==> src/rtl/assoc_search_ctrl_if.sv <==
// Bundle for assoc_search_ctrl: host request/result, memory read port and comparator hookup.
// slave = the search controller, master = the host/memory/comparator side.
interface assoc_search_ctrl_if #(
    parameter int DATA_W = 8,
    parameter int ADDR_W = 4
);
    logic              start;
    logic [DATA_W-1:0] key;
    logic              busy;
    logic              done;
    logic              found;
    logic [ADDR_W-1:0] match_addr;
    logic [ADDR_W-1:0] mem_addr;
    logic              mem_rd_en;
    logic [DATA_W-1:0] mem_rdata;
    logic [DATA_W-1:0] cmp_key;
    logic              cmp_enable;
    logic              cmp_found;

    modport slave (
        input  start, key, mem_rdata, cmp_found,
        output busy, done, found, match_addr, mem_addr, mem_rd_en, cmp_key, cmp_enable
    );

    modport master (
        output start, key, mem_rdata, cmp_found,
        input  busy, done, found, match_addr, mem_addr, mem_rd_en, cmp_key, cmp_enable
    );
endinterface

==> src/rtl/assoc_search_ctrl.sv <==
// Associative search sequencer: walks all DEPTH entries, stops at first comparator hit (LFSR_ADDR_SEQ_EN selects LFSR visit order).
// Latency: hit at visit k -> done in cycle 3+k after start; miss -> done in cycle DEPTH+2.
// Backpressure: none; start is ignored outside IDLE, one speculative read is discarded on a hit.
module assoc_search_ctrl #(
    parameter int DATA_W = 8,
    parameter int ADDR_W = 4
) (
    input logic                clk,
    input logic                rst_n,
    assoc_search_ctrl_if.slave bus
);
    localparam int DEPTH = 1 << ADDR_W;

    localparam logic [1:0] ST_IDLE = 2'd0;
    localparam logic [1:0] ST_SCAN = 2'd1;
    localparam logic [1:0] ST_DONE = 2'd2;

    localparam logic [ADDR_W-1:0] LAST_CNT = ADDR_W'(DEPTH - 1);

    logic [1:0]        state;
    logic [DATA_W-1:0] key_q;
    logic [ADDR_W-1:0] issue_addr;
    logic [ADDR_W-1:0] issue_cnt;
    logic              rd_en_q;
    logic              valid_q;
    logic [ADDR_W-1:0] addr_q;
    logic              found_q;
    logic [ADDR_W-1:0] match_q;
    logic [ADDR_W-1:0] addr_next;
    logic [ADDR_W-1:0] first_addr;

`ifdef LFSR_ADDR_SEQ_EN
    localparam logic [7:0] TAP_MASK = (ADDR_W == 3) ? 8'h06 :
                                      (ADDR_W == 4) ? 8'h0C :
                                      (ADDR_W == 5) ? 8'h14 :
                                      (ADDR_W == 6) ? 8'h30 :
                                      (ADDR_W == 7) ? 8'h60 : 8'hB8;
    localparam logic [ADDR_W-1:0] PENULT_CNT = ADDR_W'(DEPTH - 2);

    // The LFSR never reaches 0, so address 0 is forced in as the final visit.
    assign first_addr = ADDR_W'(1);
    assign addr_next  = (issue_cnt == PENULT_CNT) ? '0
                      : {issue_addr[ADDR_W-2:0], ^(issue_addr & TAP_MASK[ADDR_W-1:0])};
`else
    assign first_addr = '0;
    assign addr_next  = issue_addr + 1'b1;
`endif

    always_ff @(posedge clk or negedge rst_n) begin
        if (!rst_n) begin
            state      <= ST_IDLE;
            key_q      <= '0;
            issue_addr <= '0;
            issue_cnt  <= '0;
            rd_en_q    <= 1'b0;
            valid_q    <= 1'b0;
            addr_q     <= '0;
            found_q    <= 1'b0;
            match_q    <= '0;
        end else begin
            case (state)
                ST_IDLE: begin
                    valid_q <= 1'b0;
                    if (bus.start) begin
                        key_q      <= bus.key;
                        found_q    <= 1'b0;
                        match_q    <= '0;
                        issue_addr <= first_addr;
                        issue_cnt  <= '0;
                        rd_en_q    <= 1'b1;
                        state      <= ST_SCAN;
                    end
                end
                ST_SCAN: begin
                    valid_q <= rd_en_q;
                    addr_q  <= issue_addr;
                    if (valid_q && bus.cmp_found) begin
                        found_q <= 1'b1;
                        match_q <= addr_q;
                        rd_en_q <= 1'b0;
                        valid_q <= 1'b0;
                        state   <= ST_DONE;
                    end else if (valid_q && !rd_en_q) begin
                        // Last entry compared without a hit.
                        state <= ST_DONE;
                    end else if (rd_en_q) begin
                        if (issue_cnt == LAST_CNT) begin
                            rd_en_q <= 1'b0;
                        end else begin
                            issue_addr <= addr_next;
                            issue_cnt  <= issue_cnt + 1'b1;
                        end
                    end
                end
                ST_DONE: begin
                    valid_q <= 1'b0;
                    state   <= ST_IDLE;
                end
                default: begin
                    valid_q <= 1'b0;
                    rd_en_q <= 1'b0;
                    state   <= ST_IDLE;
                end
            endcase
        end
    end

    assign bus.busy       = (state == ST_SCAN);
    assign bus.done       = (state == ST_DONE);
    assign bus.found      = found_q;
    assign bus.match_addr = match_q;
    assign bus.mem_addr   = issue_addr;
    assign bus.mem_rd_en  = rd_en_q;
    assign bus.cmp_key    = key_q;
    assign bus.cmp_enable = valid_q;
endmodule

==> src/flat_wrapper.sv <==
// flat-port wrapper written by rule: the top's interface ports become plain ports
module assoc_search_ctrl_flat 
#(
    parameter int DATA_W = 8,
    parameter int ADDR_W = 4
)
  (clk, rst_n, bus_start, bus_key, bus_mem_rdata, bus_cmp_found, bus_busy, bus_done, bus_found, bus_match_addr, bus_mem_addr, bus_mem_rd_en, bus_cmp_key, bus_cmp_enable);
  assoc_search_ctrl_if #(.DATA_W(DATA_W), .ADDR_W(ADDR_W)) bus_i ();
  input logic clk;
  input logic rst_n;
  input wire logic [$bits(bus_i.start)-1:0] bus_start;
  input wire logic [$bits(bus_i.key)-1:0] bus_key;
  input wire logic [$bits(bus_i.mem_rdata)-1:0] bus_mem_rdata;
  input wire logic [$bits(bus_i.cmp_found)-1:0] bus_cmp_found;
  output wire logic [$bits(bus_i.busy)-1:0] bus_busy;
  output wire logic [$bits(bus_i.done)-1:0] bus_done;
  output wire logic [$bits(bus_i.found)-1:0] bus_found;
  output wire logic [$bits(bus_i.match_addr)-1:0] bus_match_addr;
  output wire logic [$bits(bus_i.mem_addr)-1:0] bus_mem_addr;
  output wire logic [$bits(bus_i.mem_rd_en)-1:0] bus_mem_rd_en;
  output wire logic [$bits(bus_i.cmp_key)-1:0] bus_cmp_key;
  output wire logic [$bits(bus_i.cmp_enable)-1:0] bus_cmp_enable;
  assign bus_i.start = bus_start;
  assign bus_i.key = bus_key;
  assign bus_i.mem_rdata = bus_mem_rdata;
  assign bus_i.cmp_found = bus_cmp_found;
  assign bus_busy = bus_i.busy;
  assign bus_done = bus_i.done;
  assign bus_found = bus_i.found;
  assign bus_match_addr = bus_i.match_addr;
  assign bus_mem_addr = bus_i.mem_addr;
  assign bus_mem_rd_en = bus_i.mem_rd_en;
  assign bus_cmp_key = bus_i.cmp_key;
  assign bus_cmp_enable = bus_i.cmp_enable;
  assoc_search_ctrl #(.DATA_W(DATA_W), .ADDR_W(ADDR_W)) u_core (.clk(clk), .rst_n(rst_n), .bus(bus_i));
endmodule
==> config.mk <==
export PLATFORM = ihp-sg13g2
export DESIGN_NAME = assoc_search_ctrl_flat
export DESIGN_NICKNAME = d
export VERILOG_FILES = /design/src/rtl/assoc_search_ctrl_if.sv /design/src/rtl/assoc_search_ctrl.sv /design/src/flat_wrapper.sv
export SDC_FILE = /design/constraint.sdc
export NUM_CORES = 1
export LEC_CHECK = 0
export BUFFER_PORTS_ARGS = -buffer_cell sg13g2_buf_2
export CORE_MARGIN = 20
export CORE_UTILIZATION = 30
export DETAILED_ROUTE_END_ITERATION = 6
export GPL_TIMING_DRIVEN = 1
export PLACE_DENSITY_LB_ADDON = 0.15
export RECOVER_POWER = 50
export SLEW_MARGIN = 10
export SYNTH_ARGS = -nofsm -noshare
export SYNTH_HDL_FRONTEND = slang
export SYNTH_SLANG_ARGS = --single-unit
==> constraint.sdc <==
create_clock -name clk -period 0.9 [get_ports clk]
set_clock_uncertainty 0.15 [all_clocks]
set_input_delay 0 -clock clk [delete_from_list [all_inputs] [get_ports clk]]
set_output_delay 0 -clock clk [all_outputs]
set_load 0.02 [all_outputs]
==> results.cfg, run 1 <==
[routing]
via_per_inst = 5.397
route.detailed.drc = 0
firstDrtPassIters = 4
drt.antenna.violating_nets = 0
first_iter_violations = 74
wire_per_inst_um = 23.71
wirelength_mm = 4.836
via_count = 1101
wl_metal2_mm = 2.679
wl_metal4_um = 87
wl_metal3_mm = 2.069

[power_and_ir_drop]
p_clk_share_pct = 14.2
swShare_pct = 27.66
cellLeakagePower_nw = 266.3
p_per_area_nw_per_um2 = 1617
total_power_mw = 5.259
internal-power_mw = 3.804
power.switching_mw = 1.455
seqPwrFrac_pct = 50.0
ir_drop_mv = 20.11
p_comb_share_pct = 35.8

[run]
drv_cap = 0

[min_path]
worstHoldPathType = primary input to flop
hold-path-endpoint = u_core.state[0]$_DFFE_PN0P_
hold_depth = 4
hold_path.startpoint = bus_start

[worst_setup_path]
r2r_slack_ps = -140
cp.arrival_ps = 990
r2r-start = u_core.state[0]$_DFFE_PN0P_
critPathRequiredTime_ps = 850
cp-end-kind = flop
crit_fanout = 8
critPathKind = flop to flop
start_kind = flop
r2r_cells = 5
timing.rr.end = u_core.bus.mem_addr[3]$_DFFE_PN0P_

[clock_tree]
clock_path_buffers = 2
insertion_delay_ps = 220
cts_sinks = 29
cts_buffers = 9
h-tree-depth = 3
clk_pin_slew_ps = 40
clk_root_buffer_cell = buf_4
cts_tree = done

[floorplanning]
die_w_um = 127.9
chipHeight_um = 127.9
ios = 41
core_um2 = 7265
die_area_um2 = 16350
rows = 22
tap_cells = 0
initial_core_util_pct = 31.89

[yosys]
synth_seq_cells = 29
ys_types = 23
synth_area_um2 = 2317
synth.avg_cell_area_um2 = 20.32
synthTopCellsByArea = dfrbpq_1, mux2_1, o21ai_1
ys_seq_area_share_pct = 61.32
synth_nets = 134
yosysTopAreaCell = dfrbpq_1
yosys_warnings = 1
synth_top_area_share_pct = 61.32
syn_inst = 114

[timing]
period_needed_ps = 1036
setup_violations = 27
slew_headroom_pct = 92.32
setup_tns_ps = -2057
hold_violations = 2
max_freq_mhz = 965.1
period_share_pct = 115.1
slew_viol_final = 0
drv_fanout = 0
tightest_slew_ps = 192.5
fin_hold_ws_ps = -15.69
rsz0062_at_grt = true
setup_ws_ps = -136.2

[final_layout]
antenna_cells = 0
layout_commonest_cell = buf_1
stdcell_count = 204
layout-drive-gt1-share_pct = 24.02
final_cell_area_um2 = 3253
num-fill-cells = 460
regArea_um2 = 1428
fin_nets = 219
multi_input_area_um2 = 807.4
area_delta_synth_final_pct = 40.41
layout_common_cells = buf_1, dfrbpq_1, buf_2

[global_route]
grt_use_metal4_pct = 0
antenna_found_initial = 0
grt_pass1_wl_mm = 7.524
metal3_usage_pct = 6.707
grt-busiest-layer = Metal2
grt_usage_pct = 4.379
grt_max_degree = 9
grt_pass1_vias = 1196
metal2_usage_pct = 11.39
grt_overflow_total = 0

[run_status]
status = finished with violations
violations = negative hold slack, negative setup slack

[placed_design]
dp_cells = 175
io_buffers = 32
placedInstanceArea_um2 = 2859
place_congestion = 0.4692
place_ws_ps = -126.1
hpwl_mm = 3.494
## worst max-delay path by stage
stage	cells past startpoint	endpoint	start	slack (ps)
2_1_floorplan	5	u_core.bus.mem_addr[0]$_DFFE_PN0P_	u_core.bus.mem_rd_en$_DFFE_PN0P_	-110
3_3_place_gp	5	u_core.bus.mem_addr[2]$_DFFE_PN0P_	u_core.issue_cnt[3]$_DFFE_PN0P_	-110
3_5_place_dp	5	u_core.bus.mem_addr[3]$_DFFE_PN0P_	u_core.state[0]$_DFFE_PN0P_	-130
4_1_cts	5	u_core.bus.mem_addr[3]$_DFFE_PN0P_	u_core.issue_cnt[3]$_DFFE_PN0P_	-130
5_1_grt	5	u_core.bus.mem_addr[3]$_DFFE_PN0P_	u_core.bus.mem_rd_en$_DFFE_PN0P_	-180
6_report	5	u_core.bus.mem_addr[3]$_DFFE_PN0P_	u_core.state[0]$_DFFE_PN0P_	-140
## kinds of logic (layout without fill, tap and decap cells)
kind of cell | count (synthesis) | after routing | share of synthesized area (%)
and+or+nand+nor | 34 | 34 | 14.25
muxes | 13 | 13 | 10.18
AOI/OAI and AO/OA | 24 | 24 | 10.26
buffers and inverters | 14 | 104 | 3.994
DFF | 29 | 29 | 61.32
## state kept, by name, summed over array words and instances, names as in the netlist
register	flops
u_core.bus.cmp_enable	1
u_core.bus.mem_addr	4
u_core.state	2
u_core.issue_cnt	4
u_core.bus.cmp_key	8
u_core.addr_q	4
u_core.bus.mem_rd_en	1
u_core.bus.match_addr	4
u_core.bus.found	1
## timing repair
action / CTS / global route
hold buffers: 10 / 1
setup buffers: 0 / 2
hold endpoints to repair: 16 / 1
resized for setup: 7 / 3
endpoints found under the setup margin: 29 / 29
pin swaps: 4 / 6
## area by class of cell
type	count	share of cell area, %
Timing Repair Buffer	78	24.15
Sequential cell	29	43.89
Multi-Input combinational cell	71	24.82
Clock buffer	13	4.908
Inverter	10	1.729
Clock inverter	3	0.5020
## cells in the mapped netlist (all sizes together)
cell type,number
nor2,2
a21oi,6
nand3,7
nand4,2
a21o,2
a221oi,1
buf,4
nand2b,3
dfrbpq,29
nand2,5
a22oi,1
and4,1
nor3,1
nor2b,2
o21ai,14
inv,10
and3,3
mux2,13
or3,1
and2,7
## metal layers
metal / part of all wire (%) / vias to the layer above
Metal5: 0 / -
Metal4: 1.8 / 0
Metal3: 43 / 23
Metal2: 55 / 483
Metal1: - / 595
## power by group through the flow
stage	clock, mW	combinational, mW	sequential [mW]
3_5_place_dp	0	1.77	2.65
3_3_place_gp	0	1.75	2.63
5_1_grt	0.827	2.05	2.66
6_report	0.748	1.88	2.63
2_1_floorplan	0	0.783	2.89
4_1_cts	0.776	1.92	2.63
## worst max-delay path, cell delays in order, from the launching register on
cell      delay, ps
dfrbpq_2        190
and2_1           70
a221oi_1        130
buf_2           160
o21ai_1          90
mux2_1          120
## stage by stage
| step | hold slack [ps] | util, % |
|---|---|---|
| finish | -15.69 | 44.78 |
| global route | -6.515 | 44.78 |
| CTS | -30.24 | 44.58 |
| detailed placement | 46.58 | 39.36 |
| global placement | 46.05 | 39.36 |
| floorplan | -52.99 | - |
Power figures use the tool's default switching activity.
==> inputs of run 2 (changes only) <==
clock period = 1.25 ns   (was 0.9 ns; I/O delays follow)
==> results.cfg, run 2 (same netlist as run 1, synthesis figures left out) <==
[timing]
hold_violations = 0
slew_viol_final = 0
tightest_slew_ps = 241.4
fin_hold_ws_ps = 138.0
slew_headroom_pct = 90.37
max_freq_mhz = 843.3
setup_ws_ps = 64.12
drv_fanout = 0
period_share_pct = 94.87
period_needed_ps = 1186
setup_tns_ps = 0
rsz0062_at_grt = false
setup_violations = 0

[global_route]
antenna_found_initial = 0
grt_pass1_vias = 1019
grt_pass1_wl_mm = 6.357
grt_max_degree = 9
grt_overflow_total = 0
grt_usage_pct = 3.747

[clock_tree]
insertion_delay_ps = 220
postCtsResizedCells = 0
clk_pin_slew_ps = 40
cts_sinks = 29
clock_path_buffers = 2
h-tree-depth = 3
cts_tree = done
clk_root_buffer_cell = buf_4
cts_buffers = 9

[routing]
via_count = 1013
first_iter_violations = 49
drt.antenna.violating_nets = 0
firstDrtPassIters = 4
via_per_inst = 5.723
wire_per_inst_um = 23.54
route.detailed.drc = 0
wirelength_mm = 4.167

[final_layout]
stdcell_count = 177
largest_reg_flops = 8
final_cell_area_um2 = 2956
antenna_cells = 0
layout_common_cells = dfrbpq_1, buf_1, buf_2
final_core_util_pct = 40.68
num-fill-cells = 480
area_delta_synth_final_pct = 27.56
fin_nets = 196
layout-drive-gt1-share_pct = 16.38
layout_commonest_cell = dfrbpq_1

[worst_setup_path]
cp-end-kind = flop
start_kind = primary input
critPathLaunch = bus_cmp_found
r2r_cells = 5
critPathRequiredTime_ps = 1200
critPathKind = primary input to flop
r2r-start = u_core.state[0]$_DFFE_PN0P_
cp.arrival_ps = 1140
crit_fanout = 8

[placed_design]
place_congestion = 0.4697
hpwl_mm = 3.173
dp_cells = 153
io_buffers = 32
place_ws_ps = 119.4
placedInstanceArea_um2 = 2654

[min_path]
worstHoldPathType = flop to flop
hold_depth = 2
hold_path.startpoint = u_core.bus.match_addr[0]$_DFFE_PN0P_

[floorplanning]
tap_cells = 0
initial_core_util_pct = 31.89
chipHeight_um = 127.9
die_area_um2 = 16350
ios = 41
die_w_um = 127.9
rows = 22
core_um2 = 7265

[power_and_ir_drop]
p_per_area_nw_per_um2 = 1173
cellLeakagePower_nw = 281.0
total_power_mw = 3.466
ir_drop_mv = 6.531

[run_status]
status = finished clean

[run]
drv_cap = 0
## run 2: cell type report
| class | instances | area [um^2] | share of cell area (%) |
|---|---|---|---|
| inverters | 10 | 56.25 | 1.903 |
| multi-input cells | 71 | 803.8 | 27.19 |
| flip-flops and latches | 29 | 1421 | 48.07 |
| clock buffers | 9 | 130.6 | 4.420 |
| repair buffers | 55 | 528.0 | 17.86 |
| clock inverters | 3 | 16.33 | 0.5525 |
## run 2: worst max-delay path: stages
cell and delay [ps]:
dlygate4sd3_1 360, buf_2 90, nand2b_2 120, a221oi_1 130, buf_1 200, o21ai_1 110
mux2_1 130
## run 2: final timing paths
check	to	slack, ps
worst max register to register	u_core.issue_cnt[0]$_DFFE_PN0P_	90
worst min register to register	u_core.bus.match_addr[0]$_DFFE_PN0P_	140
worst max-delay path	u_core.issue_cnt[0]$_DFFE_PN0P_	60
max in group asynchronous	u_core.state[0]$_DFFE_PN0P_	390
min in group asynchronous	u_core.bus.mem_addr[0]$_DFFE_PN0P_	260
worst min-delay path	u_core.bus.match_addr[0]$_DFFE_PN0P_	140
## run 2: where the power goes
group          switching, mW  internal, mW
Clock                  0.221         0.270
Sequential             0.147          1.77
Combinational          0.601         0.455
## run 2: layer usage
layer   track usage, %  vias to the layer above  wire length [um]  share of wire, %
Metal1               -                      548                 -                 -
Metal2           9.869                      459              2232                54
Metal5               0                        -                 0                 0
Metal3           5.644                        6              1912                46
Metal4               0                        0                21              0.50
## run 2: repair_timing
item                                   4_1_cts  5_1_grt
hold buffers                                11        0
setup buffers                                0        1
setup endpoints to repair                    0        1
endpoints found under the hold margin       15        0
==> inputs of run 3 (changes only) <==
clock period = 1.2 ns   (was 1.25 ns; I/O delays follow)
==> results.cfg, run 3 (same netlist as run 1, synthesis figures left out) <==
[run_status]
status = finished clean

[power_and_ir_drop]
total_power_mw = 3.615
p_comb_share_pct = 30.9
cellLeakagePower_nw = 282.3
internal-power_mw = 2.601
swShare_pct = 28.03
p_per_area_nw_per_um2 = 1222
p_clk_share_pct = 14.2
power.switching_mw = 1.013
seqPwrFrac_pct = 55.0
ir_drop_mv = 9.011

[timing]
drv_fanout = 0
slew_viol_final = 0
rsz0062_at_grt = false
setup_violations = 0
setup_ws_ps = 74.57
setup_tns_ps = 0
slew_headroom_pct = 90.12
max_freq_mhz = 888.6
tightest_slew_ps = 247.9
period_needed_ps = 1125
hold_violations = 0
fin_hold_ws_ps = 139.6
period_share_pct = 93.79

[worst_setup_path]
timing.rr.end = u_core.issue_cnt[0]$_DFFE_PN0P_
critPathRequiredTime_ps = 1150
cp.arrival_ps = 1070
cp-end-kind = flop
cp-endpoint = u_core.issue_cnt[0]$_DFFE_PN0P_
crit_fanout = 8
r2r_cells = 4
start_kind = primary input
r2r-start = u_core.issue_cnt[3]$_DFFE_PN0P_
r2r_slack_ps = 100
critPathLaunch = bus_cmp_found
critPathKind = primary input to flop

[placed_design]
place_congestion = 0.4700
io_buffers = 32
dp_cells = 154
hpwl_mm = 3.310
place_ws_ps = 67.28
placedInstanceArea_um2 = 2660

[routing]
drt.antenna.violating_nets = 0
via_per_inst = 5.463
wirelength_mm = 4.308
firstDrtPassIters = 4
first_iter_violations = 25
wire_per_inst_um = 24.34
via_count = 967
route.detailed.drc = 0

[final_layout]
fin_nets = 196
area_delta_synth_final_pct = 27.64
regArea_um2 = 1421
num-fill-cells = 466
final_cell_area_um2 = 2957
largest_reg_flops = 8
layout_commonest_cell = dfrbpq_1
antenna_cells = 0
stdcell_count = 177
layout-drive-gt1-share_pct = 16.95
multi_input_area_um2 = 803.8
layout_common_cells = dfrbpq_1, buf_1, buf_2
final_core_util_pct = 40.71

[global_route]
grt_max_degree = 9
grt_overflow_total = 0
grt_pass1_vias = 1065
grt_pass1_wl_mm = 7.012
antenna_found_initial = 0
grt_usage_pct = 4.088

[clock_tree]
clock_path_buffers = 2
cts_buffers = 9
cts_tree = done
h-tree-depth = 3
clk_root_buffer_cell = buf_4
clk_pin_slew_ps = 40
insertion_delay_ps = 220
cts_sinks = 29
cts_setup_buffers = 0

[floorplanning]
core_um2 = 7265
die_area_um2 = 16350
tap_cells = 0
rows = 22
ios = 41
initial_core_util_pct = 31.89
chipHeight_um = 127.9
die_w_um = 127.9

[min_path]
worstHoldPathType = flop to flop
hold_path.startpoint = u_core.bus.match_addr[1]$_DFFE_PN0P_
hold_depth = 2

[run]
drv_cap = 0
-- run 3: worst max-delay path, stage by stage --
cell and delay (ps):
dlygate4sd3_1 360, buf_2 90, nand2b_2 120, a221oi_1 130, buf_2 150, o21ai_1 80, mux2_1 130
-- run 3: layout make-up --
type                    instances  area share, %
flip-flops and latches         29          48.04
inverters                      10          1.902
multi-input cells              71          27.18
clock inverters                 3         0.5521
clock buffers                   9          4.417
repair buffers                 55          17.91
-- run 3: routing by layer --
metal	vias to the layer above	wire [um]	GRT usage, %
Metal1	548	-	-
Metal2	417	2407	10.45
Metal5	-	0	0
Metal3	2	1898	6.397
Metal4	0	2	0
-- run 3: worst min path at each step --
stage,end,slack (ps)
2_1_floorplan,u_core.addr_q[0]$_DFFE_PN0P_,-50
3_3_place_gp,u_core.bus.cmp_key[7]$_DFFE_PN0P_,50
3_5_place_dp,u_core.bus.cmp_key[7]$_DFFE_PN0P_,50
4_1_cts,u_core.bus.match_addr[2]$_DFFE_PN0P_,140
5_1_grt,u_core.bus.match_addr[1]$_DFFE_PN0P_,160
6_report,u_core.bus.match_addr[1]$_DFFE_PN0P_,140
-- run 3: what timing repair did --
| item | CTS | global route |
|---|---|---|
| endpoints found under the hold margin | 15 | 0 |
| endpoints found under the setup margin | 0 | 12 |
| hold buffers | 11 | 0 |
| resized for setup | 0 | 2 |
-- run 3: power by group through the flow --
stage	Sequential, mW	Clock (mW)	Combinational [mW]
finish	1.99	0.513	1.12
global route	2.02	0.573	1.25
CTS	2.00	0.529	1.18
detailed placement	2.01	0	1.15
global placement	2.00	0	1.14
floorplan	2.16	0	0.568
